==> src/rtl/spi_pkg.sv <==
// Shared definitions for the SPI word slave: edge-role encoding and the
// CPOL/CPHA to sample/shift edge mapping.
package spi_pkg;

   typedef enum logic {
      EDGE_RISE,
      EDGE_FALL
   } edge_t;

   function automatic edge_t sample_edge(input bit cpol, input bit cpha);
      edge_t lead;
      lead = cpol ? EDGE_FALL : EDGE_RISE;
      if (cpha)
         return (lead == EDGE_RISE) ? EDGE_FALL : EDGE_RISE;
      return lead;
   endfunction

   function automatic edge_t shift_edge(input bit cpol, input bit cpha);
      return (sample_edge(cpol, cpha) == EDGE_RISE) ? EDGE_FALL : EDGE_RISE;
   endfunction

endpackage

==> src/rtl/spi_input_sync.sv <==
// Multi-flop synchroniser for one asynchronous SPI input, with edge pulses
// taken against one further registered copy of the synced level.
module spi_input_sync #(
   parameter int SYNC_STAGES = 2
) (
   input  logic clk,
   input  logic din,
   output logic level,
   output logic rise,
   output logic fall
);

   logic [SYNC_STAGES-1:0] chain;
   logic                   prev;

   // Deliberately not reset: a reset in mid-frame must not fabricate a CS edge.
   always_ff @(posedge clk) begin
      chain <= {chain[SYNC_STAGES-2:0], din};
      prev  <= chain[SYNC_STAGES-1];
   end

   assign level = chain[SYNC_STAGES-1];
   assign rise  = level & ~prev;
   assign fall  = ~level & prev;

endmodule

==> src/rtl/spi_word_slave.sv <==
// SPI slave in the system clock domain: all CPOL/CPHA modes, back-to-back
// words per frame, valid/ready RX port and one-deep TX holding register.
module spi_word_slave
   import spi_pkg::*;
#(
   parameter int WIDTH       = 8,
   parameter int CPOL        = 0,
   parameter int CPHA        = 0,
   parameter int MSB_FIRST   = 1,
   parameter int SYNC_STAGES = 2
) (
   input  logic             clk,
   input  logic             rst,
   input  logic             spi_clk,
   input  logic             spi_cs_n,
   input  logic             mosi,
   output logic             miso,
   output logic             miso_oe,
   input  logic [WIDTH-1:0] tx_data,
   input  logic             tx_valid,
   output logic             tx_ready,
   output logic [WIDTH-1:0] rx_data,
   output logic             rx_valid,
   input  logic             rx_ready,
   output logic             frame_start,
   output logic             frame_end,
   output logic             rx_overrun,
   output logic             tx_underrun
);

   localparam edge_t SAMPLE_EDGE = sample_edge(CPOL != 0, CPHA != 0);
   localparam edge_t SHIFT_EDGE  = shift_edge(CPOL != 0, CPHA != 0);
   localparam int    CW          = $clog2(WIDTH + 1);
   localparam logic [CW-1:0] LAST_BIT = CW'(WIDTH - 1);

   logic sclk_lvl, sclk_rise, sclk_fall;
   logic cs_lvl, cs_rise, cs_fall;
   logic mosi_lvl, mosi_rise, mosi_fall;
   logic unused_sync;

   spi_input_sync #(.SYNC_STAGES(SYNC_STAGES)) u_sync_sclk (
      .clk(clk), .din(spi_clk), .level(sclk_lvl), .rise(sclk_rise), .fall(sclk_fall));
   spi_input_sync #(.SYNC_STAGES(SYNC_STAGES)) u_sync_cs (
      .clk(clk), .din(spi_cs_n), .level(cs_lvl), .rise(cs_rise), .fall(cs_fall));
   spi_input_sync #(.SYNC_STAGES(SYNC_STAGES)) u_sync_mosi (
      .clk(clk), .din(mosi), .level(mosi_lvl), .rise(mosi_rise), .fall(mosi_fall));

   assign unused_sync = ^{sclk_lvl, mosi_rise, mosi_fall};

   logic [CW-1:0]    bit_cnt;
   logic             load_pending;
   logic             selected;
   logic [WIDTH-1:0] hold;
   logic [WIDTH-1:0] shift_out;
   logic [WIDTH-1:0] rx_shift;

   logic             active, sample_ev, shift_ev, do_load, out_bit;
   logic [WIDTH-1:0] rx_next, tx_adv;

   always_comb begin
      active    = selected & ~cs_lvl;
      sample_ev = (SAMPLE_EDGE == EDGE_RISE) ? sclk_rise : sclk_fall;
      shift_ev  = (SHIFT_EDGE == EDGE_RISE) ? sclk_rise : sclk_fall;
      do_load   = 1'b0;
      if (cs_fall)
         do_load = (CPHA == 0);
      else if (active && shift_ev && load_pending)
         do_load = 1'b1;
      if (MSB_FIRST != 0) begin
         rx_next = {rx_shift[WIDTH-2:0], mosi_lvl};
         tx_adv  = {shift_out[WIDTH-2:0], 1'b0};
         out_bit = shift_out[WIDTH-1];
      end else begin
         rx_next = {mosi_lvl, rx_shift[WIDTH-1:1]};
         tx_adv  = {1'b0, shift_out[WIDTH-1:1]};
         out_bit = shift_out[0];
      end
   end

   always_ff @(posedge clk) begin
      if (rst) begin
         bit_cnt      <= '0;
         load_pending <= 1'b0;
         selected     <= 1'b0;
         hold         <= '0;
         shift_out    <= '0;
         rx_shift     <= '0;
         tx_ready     <= 1'b1;
         rx_data      <= '0;
         rx_valid     <= 1'b0;
         frame_start  <= 1'b0;
         frame_end    <= 1'b0;
         rx_overrun   <= 1'b0;
         tx_underrun  <= 1'b0;
      end else begin
         frame_start <= 1'b0;
         frame_end   <= 1'b0;
         rx_overrun  <= 1'b0;
         tx_underrun <= 1'b0;
         if (rx_valid && rx_ready)
            rx_valid <= 1'b0;
         if (tx_valid && tx_ready) begin
            hold     <= tx_data;
            tx_ready <= 1'b0;
         end

         if (cs_fall) begin
            frame_start  <= 1'b1;
            selected     <= 1'b1;
            bit_cnt      <= '0;
            rx_shift     <= '0;
            load_pending <= (CPHA != 0);
         end else if (cs_rise && selected) begin
            frame_end    <= 1'b1;
            selected     <= 1'b0;
            bit_cnt      <= '0;
            rx_shift     <= '0;
            shift_out    <= '0;
            load_pending <= 1'b0;
         end else if (active) begin
            if (shift_ev && load_pending)
               load_pending <= 1'b0;
            else if (shift_ev)
               shift_out <= tx_adv;
            if (sample_ev) begin
               rx_shift <= rx_next;
               if (bit_cnt == LAST_BIT) begin
                  bit_cnt      <= '0;
                  rx_data      <= rx_next;
                  rx_valid     <= 1'b1;
                  load_pending <= 1'b1;
                  if (rx_valid && !rx_ready)
                     rx_overrun <= 1'b1;
               end else begin
                  bit_cnt <= bit_cnt + 1'b1;
               end
            end
         end

         // Load overrides the shift and the holding-register write above;
         // an empty holding register with tx_valid present bypasses tx_data.
         if (do_load) begin
            if (!tx_ready) begin
               shift_out <= hold;
               tx_ready  <= 1'b1;
            end else if (tx_valid) begin
               shift_out <= tx_data;
               tx_ready  <= 1'b1;
            end else begin
               shift_out   <= '0;
               tx_underrun <= 1'b1;
            end
         end
      end
   end

   assign miso    = selected & out_bit;
   assign miso_oe = selected;

endmodule
==> config.mk <==
export PLATFORM = asap7
export DESIGN_NAME = spi_word_slave
export DESIGN_NICKNAME = d
export VERILOG_FILES = /design/src/rtl/spi_pkg.sv /design/src/rtl/spi_input_sync.sv /design/src/rtl/spi_word_slave.sv
export SDC_FILE = /design/constraint.sdc
export NUM_CORES = 1
export LEC_CHECK = 0
export BUFFER_PORTS_ARGS = -buffer_cell BUFx2_ASAP7_75t_R
export CAP_MARGIN = 20
export CORE_ASPECT_RATIO = 0.6
export CORE_MARGIN = 1.5
export CORE_UTILIZATION = 40
export CORNER = BC
export DETAILED_ROUTE_END_ITERATION = 8
export PLACE_DENSITY = 0.62
export REMOVE_ABC_BUFFERS = 1
export SLEW_MARGIN = 10
export SYNTH_ARGS = -nofsm -noshare
export SYNTH_HDL_FRONTEND = slang
export SYNTH_SLANG_ARGS = --single-unit
==> constraint.sdc <==
# times in ps, capacitances in fF
create_clock -name clk -period 237 [get_ports clk]
set_clock_uncertainty 20 [all_clocks]
set_input_delay 47.4 -clock clk [delete_from_list [all_inputs] [get_ports clk]]
set_output_delay 47.4 -clock clk [all_outputs]
set_load 2 [all_outputs]
==> results of run 1 <==
==> per-layer routing <==
metal	routed length, microns	vias to the layer above	part of all wire	global-route usage
M7	0	-	0	0
M6	0	0	0	0
M5	15	0	0.031	0.01617
M4	41	19	0.084	0.02053
M3	179	75	0.37	0.06480
M2	251	1009	0.52	0.1183
M1	-	817	-	-
==> cell type report <==
class	count	area share
clock buffers	6	0.01657
clock inverters	2	0.004143
inverters	38	0.05012
multi-input cells	124	0.3753
flip-flops and latches	51	0.4225
well taps	48	0.03977
repair buffers	43	0.09155
==> tightest hold or removal path, delay by kind of cell <==
family / cells / cell delay [ps]
buf+inv: 1 / 12
simple gates: 2 / 20
==> power by group <==
part           switching (mW)  internal, mW  leakage (nW)
combinational          0.0346        0.0278          11.5
sequential            0.00685         0.332          8.23
clock                   0.106        0.0610         0.522
==> kinds of logic (layout without fill, tap and decap cells) <==
| group | after synthesis | count (layout) | synth area share |
|---|---|---|---|
| compound gates | 49 | 49 | 0.2030 |
| xor+xnor | 1 | 1 | 0.005231 |
| flops | 51 | 51 | 0.4850 |
| buf+inv | 48 | 89 | 0.08417 |
| simple gates | 74 | 74 | 0.2225 |
==> how the worst max path moves through the flow <==
| stage | from | endpoint | cells after the start |
|---|---|---|---|
| after detailed placement | u_sync_cs.chain[1] | rx_data[6] | 6 |
| after CTS | u_sync_cs.chain[1] | rx_data[6] | 6 |
| after global placement | u_sync_cs.chain[1] | rx_data[7] | 6 |
| after global routing | u_sync_cs.chain[1] | rx_data[6] | 6 |
| final | u_sync_cs.chain[1] | rx_data[3] | 6 |
| after floorplan | u_sync_cs.chain[1] | rx_overrun | 5 |
==> placed cells by master, fill, tap and decap left out, types with 3 or more instances in the layout <==
master     n
AOI211x1   8
AND3x1    11
INVx1     35
OAI21x1    7
NOR2x1    18
AND2x2    15
OA21x2     9
BUFx3      6
NAND2x1   15
OR3x1      5
OR4x1      3
BUFx4      5
AO21x1     3
BUFx2     38
AO221x1    7
OA211x2   10
DFFHQNx1  51
==> sequential cells by signal, summed over array words and instances (netlist names) <==
register	count
hold	8
rx_data	8
shift_out	8
rx_shift	7
bit_cnt	4
u_sync_cs.chain	2
u_sync_mosi.chain	2
u_sync_sclk.chain	2
frame_end	1
frame_start	1
load_pending	1
miso_oe	1
rx_overrun	1
rx_valid	1
tx_ready	1
tx_underrun	1
u_sync_cs.prev	1
u_sync_sclk.prev	1
==> timing repair <==
| item | CTS | global route |
|---|---|---|
| endpoints found under the hold margin | 4 | 0 |
| hold buffers | 7 | 0 |
| endpoints found under the setup margin | 0 | 0 |
==> flow_metrics.tcl, run 1 <==
set metrics [dict create \
    outcome "finished clean" \
    synth-seq-cells 51 \
    placed_area_sq_um 33.96 \
    critPathSlowestCell "DFFHQNx1" \
    netlist_area_sq_um 30.66 \
    cts_resized 0 \
    r2r_slack_ps 9 \
    reg2regPathDepth 6 \
    drt-pass1-iter-count 3 \
    final_cell_count_no_fill 312 \
    fin_worst_hold_slack_ps 2.716 \
    wl_per_cell_microns 1.561 \
    nets 278 \
    min_from "tx_valid" \
    utilization 0.4813 \
    critPathTopFamily "simple AND/OR/NAND/NOR gates" \
    numCtsBuffers 5 \
    clk_latency_ps 44 \
    synthArstFlopShare 0 \
    cts_tree "done" \
    antennaDiodeCount 0 \
    critPathLaunchType "flip-flop" \
    timing.max_cap.violations 0 \
    synth.most_common_cell "DFFHQNx1" \
    grt_start_max_net_pins 26 \
    period_needed_ps 227.8 \
    nFillCells 398 \
    p_per_area_nw_per_um2 16150 \
    r2r-end "rx_data[3]" \
    fmax_mhz 4390 \
    cpMostUsedCell "OR5x1" \
    register_area_sq_um 14.87 \
    fin_crit_sh 0.9612 \
    hold_viol 0 \
    setup_violations 0 \
    rsz0062_at_grt "no" \
    io_pins 31 \
    vias 1920 \
    tns_ps 0 \
    drc 0 \
    path_cells "INVx6 -> OR5x1 -> OR5x1 -> BUFx3 -> AND2x2 -> AOI211x1" \
    drt_iter0_drc 23 \
    synth-seq-area-share 0.4850 \
    dp.cells 297 \
    grt_pass1_wl_microns 813 \
    synth.avg_cell_area_sq_um 0.1375 \
    ys_top_cells_by_count "DFFHQNx1, INVx1, NOR2x1" \
    grt_overflow_total 0 \
    port_buffers 30 \
    hold_end "tx_underrun" \
    grt_use_total 0.04445 \
    core_area_sq_um 73.13 \
    synth_top_area_frac 0.4850 \
    total_power_mw 0.5685 \
    cts_buffer_depth 2 \
    worst_slack_ps 9.198 \
    cts_sinks 51 \
    dieHeight_microns 9.781 \
    synth_top_cells_by_area "DFFHQNx1, NOR2x1, INVx1, AOI211x1, AND2x2" \
    peakVddDrop_mv 4.186 \
    start_util 0.4193 \
    multi_input_area_sq_um 13.21 \
    pre_cts_ws_ps 15.22 \
    crit_buf_inv 2 \
    hold_path_class "in -> reg" \
    worst_pin_slew_ps 92.79 \
    cts.htree.levels 2 \
    viasPerCell 6.154 \
    hold_depth 3 \
    p_leak_nw 20.28 \
    postLayoutCellArea_sq_um 35.20 \
    synth_flop_cell "DFFHQNx1" \
    r2r-start "u_sync_cs.chain[1]" \
    clkTransAtPathRegs_ps 21 \
    cp-end-kind "flip-flop" \
    place_congestion 0.5020 \
    grt_pass1_vias 1733 \
    crit_fanout 8 \
    postCtsSetupRepairBufs 0 \
    yosys.area.top_type "DFFHQNx1" \
    die-area_sq_um 139.9 \
    ant_nets 0 \
    cp_slowest_stage_delay_ps 52 \
    yosysWarnings 1 \
    slew_viol_final 0 \
    path_class "reg -> reg" \
    synth_cells 223 \
    relSlewSlack 0.7100 \
    area_growth_pct 14.79 \
    synth.distinct_cells 28 \
    hpwl_microns 362 \
    root_buffer "BUFx4" \
    critPathRequiredTime_ps 249 \
    die_x_microns 14.30 \
    num_rows 24 \
    drt_wl_total_microns 487 \
    drive_above_1_share 0.3485 \
    worstPathArrival_ps 240 \
]
Power figures use the tool's default switching activity.
==> inputs of run 2 (changes only) <==
Settings changed: CORE_MARGIN 1.5 to default, PLACE_DENSITY 0.62 to default.
Clock period 237 ps to 220 ps, I/O delays scaled along.
==> run 2 against run 1 <==
Effect of this change: critical path depth fell by 1; non-clock buffer count rose by 9; sequential share of layout area fell by 1.5 points; first-iteration DRC count rose by 52%; highest routed layer unchanged.
==> flow_metrics.tcl, run 2 (same netlist as run 1, synthesis figures left out) <==
set metrics [dict create \
    drt_iter0_drc 35 \
    area_growth_pct 18.88 \
    postLayoutCellArea_sq_um 36.45 \
    relSlewSlack 0.8136 \
    top_layer "M5" \
    cp_slowest_stage_delay_ps 52 \
    dieHeight_microns 8.781 \
    antennaDiodeCount 0 \
    crit_buf_inv 2 \
    peakVddDrop_mv 5.894 \
    min_from "tx_valid" \
    postCtsSetupRepairBufs 0 \
    io_pins 31 \
    critPathSlowestCell "DFFHQNx1" \
    reg_top3 "hold: 8 flops, rx_data: 8 flops, shift_out: 8 flops" \
    fmax_mhz 4683 \
    hpwl_microns 375.6 \
    port_buffers 30 \
    r2r-end "rx_overrun" \
    m2Wirelength_microns 266 \
    hold_end "tx_underrun" \
    hold_path_class "in -> reg" \
    final_cell_mix "DFFHQNx1, BUFx2, INVx1" \
    slew_viol_final 0 \
    die_x_microns 13.30 \
    critPathTopFamily "simple AND/OR/NAND/NOR gates" \
    start_util 0.4213 \
    root_buffer "BUFx4" \
    multi_input_area_sq_um 13.22 \
    setup_violations 0 \
    p_leak_nw 21.58 \
    die-area_sq_um 116.8 \
    drt-pass1-iter-count 3 \
    numCtsBuffers 5 \
    place_congestion 0.5041 \
    hold_viol 0 \
    grt_pass1_vias 1779 \
    nets 287 \
    drive_above_1_share 0.3736 \
    wl_per_cell_microns 1.564 \
    fin_crit_sh 0.9706 \
    clk_latency_ps 43 \
    grt_use_total 0.05601 \
    viasPerCell 6.006 \
    hold_depth 3 \
    drc 0 \
    drt_wl_total_microns 502 \
    path_class "reg -> reg" \
    r2r-start "u_sync_cs.chain[1]" \
    worst_pin_slew_ps 59.64 \
    core_area_sq_um 72.78 \
    timing.max_cap.violations 0 \
    reg2regPathDepth 5 \
    clkTransAtPathRegs_ps 22 \
    vias 1928 \
    cts_tree "done" \
    cp-end-kind "flip-flop" \
    num_rows 24 \
    rsz0062_at_grt "no" \
    ant_nets 0 \
    nFillCells 377 \
    wl_m4_microns 40 \
    cts_buffer_depth 2 \
    worstPathArrival_ps 232 \
    grt_pass1_wl_microns 827 \
    outcome "finished clean" \
    grt_overflow_total 0 \
    pre_cts_ws_ps -1.131 \
    path_cells "INVx6 -> OR5x1 -> OR5x2 -> OR4x1 -> INVx2" \
    cts.htree.levels 2 \
    dr_wl_m3_microns 182 \
    critPathLaunchType "flip-flop" \
    placed_area_sq_um 34.69 \
    final_common_cell "DFFHQNx1" \
    crit_fanout 10 \
    register_area_sq_um 14.87 \
    period_needed_ps 213.5 \
    critPathRequiredTime_ps 238 \
    worst_slack_ps 6.462 \
    p_per_area_nw_per_um2 18510 \
    grt_start_max_net_pins 26 \
    cts_sinks 51 \
    r2r_slack_ps 6 \
]
## run 2: metal layers
| layer | GRT usage | up-vias |
|---|---|---|
| M1 | - | 835 |
| M2 | 0.1589 | 992 |
| M3 | 0.07777 | 77 |
| M4 | 0.02415 | 24 |
| M5 | 0.01636 | 0 |
| M6 | 0 | 0 |
| M7 | 0 | - |
## run 2: worst max-delay path by stage
stage,endpoint,slack (ps),cells past startpoint,startpoint
2_1_floorplan,rx_overrun,-16,5,u_sync_cs.chain[1]
3_3_place_gp,rx_overrun,1,5,u_sync_cs.chain[1]
3_5_place_dp,rx_overrun,-1,5,u_sync_cs.chain[1]
4_1_cts,rx_data[6],1,5,u_sync_cs.chain[1]
5_1_grt,rx_data[6],0.6,6,u_sync_cs.chain[1]
6_report,rx_overrun,6,5,u_sync_cs.chain[1]
## run 2: final cells by class
type                       count  share of cell area
clock buffer                   6             0.02600
clock inverter                 2            0.004000
inverter                      38             0.04840
multi-input combinational    124              0.3628
sequential                    51              0.4080
tap                           48             0.03840
timing repair buffer          52              0.1124
## run 2: worst reg2reg max path: stages (launching register included)
cell	delay, ps
DFFHQNx1	52
INVx6	7
OR5x1	38
OR5x2	53
OR4x1	34
INVx2	6
## run 2: stage by stage
stage | instances | setup TNS (ps) | util | power [mW] | hold WS (ps)
floorplan | 213 | -89.09 | - | 0.4234 | 8.164
global placement | 304 | 0 | 0.4766 | 0.4487 | 8.557
detailed placement | 304 | -1.131 | 0.4766 | 0.4487 | 8.778
CTS | 320 | 0 | 0.4996 | 0.6792 | 0.07366
global route | 321 | 0 | 0.5008 | 0.6908 | 0.1241
finish | 321 | 0 | 0.5008 | 0.6748 | 0.5147
## run 2: where the power goes
part / switching (mW) / internal (mW) / total [mW] / leakage, nW
Clock: 0.116 / 0.120 / 0.236 / 0.935
Sequential: 0.00713 / 0.358 / 0.365 / 8.23
Combinational: 0.0394 / 0.0338 / 0.0732 / 12.4
Total: 0.163 / 0.512 / 0.675 / 21.6
## run 2: repair_timing
item                                   4_1_cts  5_1_grt
resized for setup                            0        1
endpoints found under the hold margin        5        1
setup endpoints to repair                    0        9
hold buffers                                 8        1
==> inputs of run 3 (changes only) <==
Settings changed: ABC_AREA from default to 1.
==> run 3 against run 2 <==
Effect of this change: final cell count increased by 15%; fmax increased by 2.0%; synthesized cell count increased by 21%; die area increased by 12%; clock power decreased by 12%; via count increased by 13%; largest cell class is now multi-input gates; global-route usage increased by 0.14 points; non-clock buffer count decreased by 4.
==> flow_metrics.tcl, run 3 <==
set metrics [dict create \
    outcome "finished clean" \
    clk_latency_ps 44 \
    nFillCells 430 \
    synth-seq-area-share 0.4236 \
    drt_iter0_drc 29 \
    cts.htree.levels 2 \
    path_class "reg -> out" \
    ys_top_cells_by_count "DFFHQNx1, NOR2x1, INVx1" \
    core_area_sq_um 84.53 \
    power_frac_clock 0.309 \
    relSlewSlack 0.8134 \
    synth_flop_cell "DFFHQNx1" \
    cts_resized 0 \
    fmax_mhz 4778 \
    ant_nets 0 \
    switchingPower_mw 0.1760 \
    critPathLaunchType "flip-flop" \
    yosysWarnings 1 \
    seqPwrFrac 0.554 \
    start_util 0.4153 \
    hold_viol 0 \
    synthArstFlopShare 0 \
    tns_ps 0 \
    place_congestion 0.5577 \
    grt_start_max_net_pins 21 \
    hold_path_class "in -> reg" \
    num_rows 26 \
    cp-end-kind "output pin" \
    port_buffers 30 \
    synth.avg_cell_area_sq_um 0.1300 \
    reg_top3 "hold: 8 flops, rx_data: 8 flops, shift_out: 8 flops" \
    final_cell_mix "DFFHQNx1, NOR2x1, BUFx2" \
    grt_pass1_vias 1921 \
    setup_violations 0 \
    postCtsSetupRepairBufs 0 \
    synth-seq-cells 51 \
    grt_pass1_wl_microns 938 \
    drc 0 \
    intPower_mw 0.4940 \
    cts_buffer_depth 2 \
    io_pins 31 \
    cp_slowest_stage_delay_ps 43 \
    worstPathArrival_ps 145 \
    nets 331 \
    peakVddDrop_mv 3.785 \
    synth_top_area_frac 0.4236 \
    critPathRequiredTime_ps 156 \
    crit_fanout 11 \
    dr_wl_m3_microns 185 \
    drive_above_1_share 0.2397 \
    rsz0062_at_grt "no" \
    numCtsBuffers 5 \
    fin_crit_sh 0.9513 \
    timing.max_cap.violations 0 \
    root_buffer "BUFx4" \
    hpwl_microns 432.9 \
    m2Wirelength_microns 298 \
    die-area_sq_um 130.5 \
    p_per_area_nw_per_um2 16610 \
    postLayoutCellArea_sq_um 40.34 \
    dp.cells 352 \
    p_sw_frac 0.2627 \
    cts_tree "done" \
    viasPerCell 5.889 \
    final_common_cell "DFFHQNx1" \
    clkTransAtPathRegs_ps 20 \
    antennaDiodeCount 0 \
    grt_overflow_total 0 \
    p_leak_nw 22.58 \
    area_growth_pct 14.91 \
    synth_cells 270 \
    placed_area_sq_um 38.80 \
    synth.distinct_cells 23 \
    period_needed_ps 209.3 \
    critPathSlowestCell "DFFHQNx1" \
    dieHeight_microns 9.256 \
    drt_wl_total_microns 556 \
    die_x_microns 14.09 \
    yosys.area.top_type "DFFHQNx1" \
    vias 2173 \
    grt_use_total 0.05737 \
    final_cell_count_no_fill 369 \
    cts_sinks 51 \
    worst_pin_slew_ps 59.70 \
    netlist_area_sq_um 35.11 \
    p_comb_frac 0.137 \
    path_cells "INVx1 -> BUFx3 -> BUFx2" \
    wl_per_cell_microns 1.507 \
    synth.most_common_cell "DFFHQNx1" \
    slew_viol_final 0 \
    drt-pass1-iter-count 3 \
    synth_top_cells_by_area "DFFHQNx1, NOR2x1, AOI21x1, NAND2x1, INVx1" \
    hold_buffers 8 \
    wl_m4_microns 61 \
]
==> run 3: changes by cell type after synthesis, sizes merged, moves of 7 or more <==
cell   before  now
NOR2       18   48
AOI21       2   26
NAND2      15   27
AO21        3   13
OA211      10    0
AND2       15    7
NAND3       0    8
AO221       7    0
==> run 3: path summary, 6_finish.rpt <==
| path | from | end | slack [ps] | cells after the start |
|---|---|---|---|---|
| setup / recovery | tx_ready | tx_ready | 11 | 3 |
| hold / removal | mosi | u_sync_mosi.chain[0] | 2 | 3 |
| setup reg to reg | u_sync_cs.prev | rx_shift[1] | 15 | 6 |
| hold reg to reg | u_sync_mosi.chain[0] | u_sync_mosi.chain[1] | 9 | 1 |
==> run 3: logic make-up after synthesis <==
kind of cell,Yosys count,synth area share
and+or+nand+nor,104,0.2861
AOI/OAI and AO/OA,62,0.2072
buffers and inverters,53,0.08306
DFF,51,0.4236
==> run 3: final cells by class <==
class	instances	area, sq um	area share
clock buffer	8	0.8894	0.02205
inverter	44	2.056	0.05096
multi-input combinational	166	17.32	0.4293
sequential	51	14.87	0.3686
tap	52	1.516	0.03759
timing repair buffer	48	3.689	0.09143
==> run 3: per-layer routing <==
metal	up-vias	global-route usage	part of all wire
M7	-	0	0
M6	0	0	0
M5	0	0.01516	0.020
M4	19	0.03042	0.11
M3	106	0.07223	0.33
M2	1109	0.1686	0.54
M1	939	-	-
==> run 3: worst max-delay path, delay by kind of cell, from the launching register on <==
family | cells | cell delay [ps]
buf+inv | 3 | 58
flops | 1 | 43
==> run 3: power by group through the flow <==
stage	Sequential (mW)	Combinational (mW)	Clock, mW
after floorplan	0.384	0.0671	0
after global placement	0.385	0.0886	0
after detailed placement	0.385	0.0888	0
after CTS	0.371	0.0920	0.212
after global routing	0.372	0.0970	0.220
final	0.371	0.0918	0.207
==> run 3: through the flow <==
stage,utilization,setup slack (ps),hold WS [ps],power (mW)
6_report,0.4772,10.71,1.985,0.6700
5_1_grt,0.4772,3.265,0.07507,0.6893
4_1_cts,0.4764,10.05,0.4663,0.6749
3_5_place_dp,0.4590,20.56,8.377,0.4735
3_3_place_gp,0.4590,21.88,8.328,0.4731
2_1_floorplan,-,4.812,8.164,0.4515
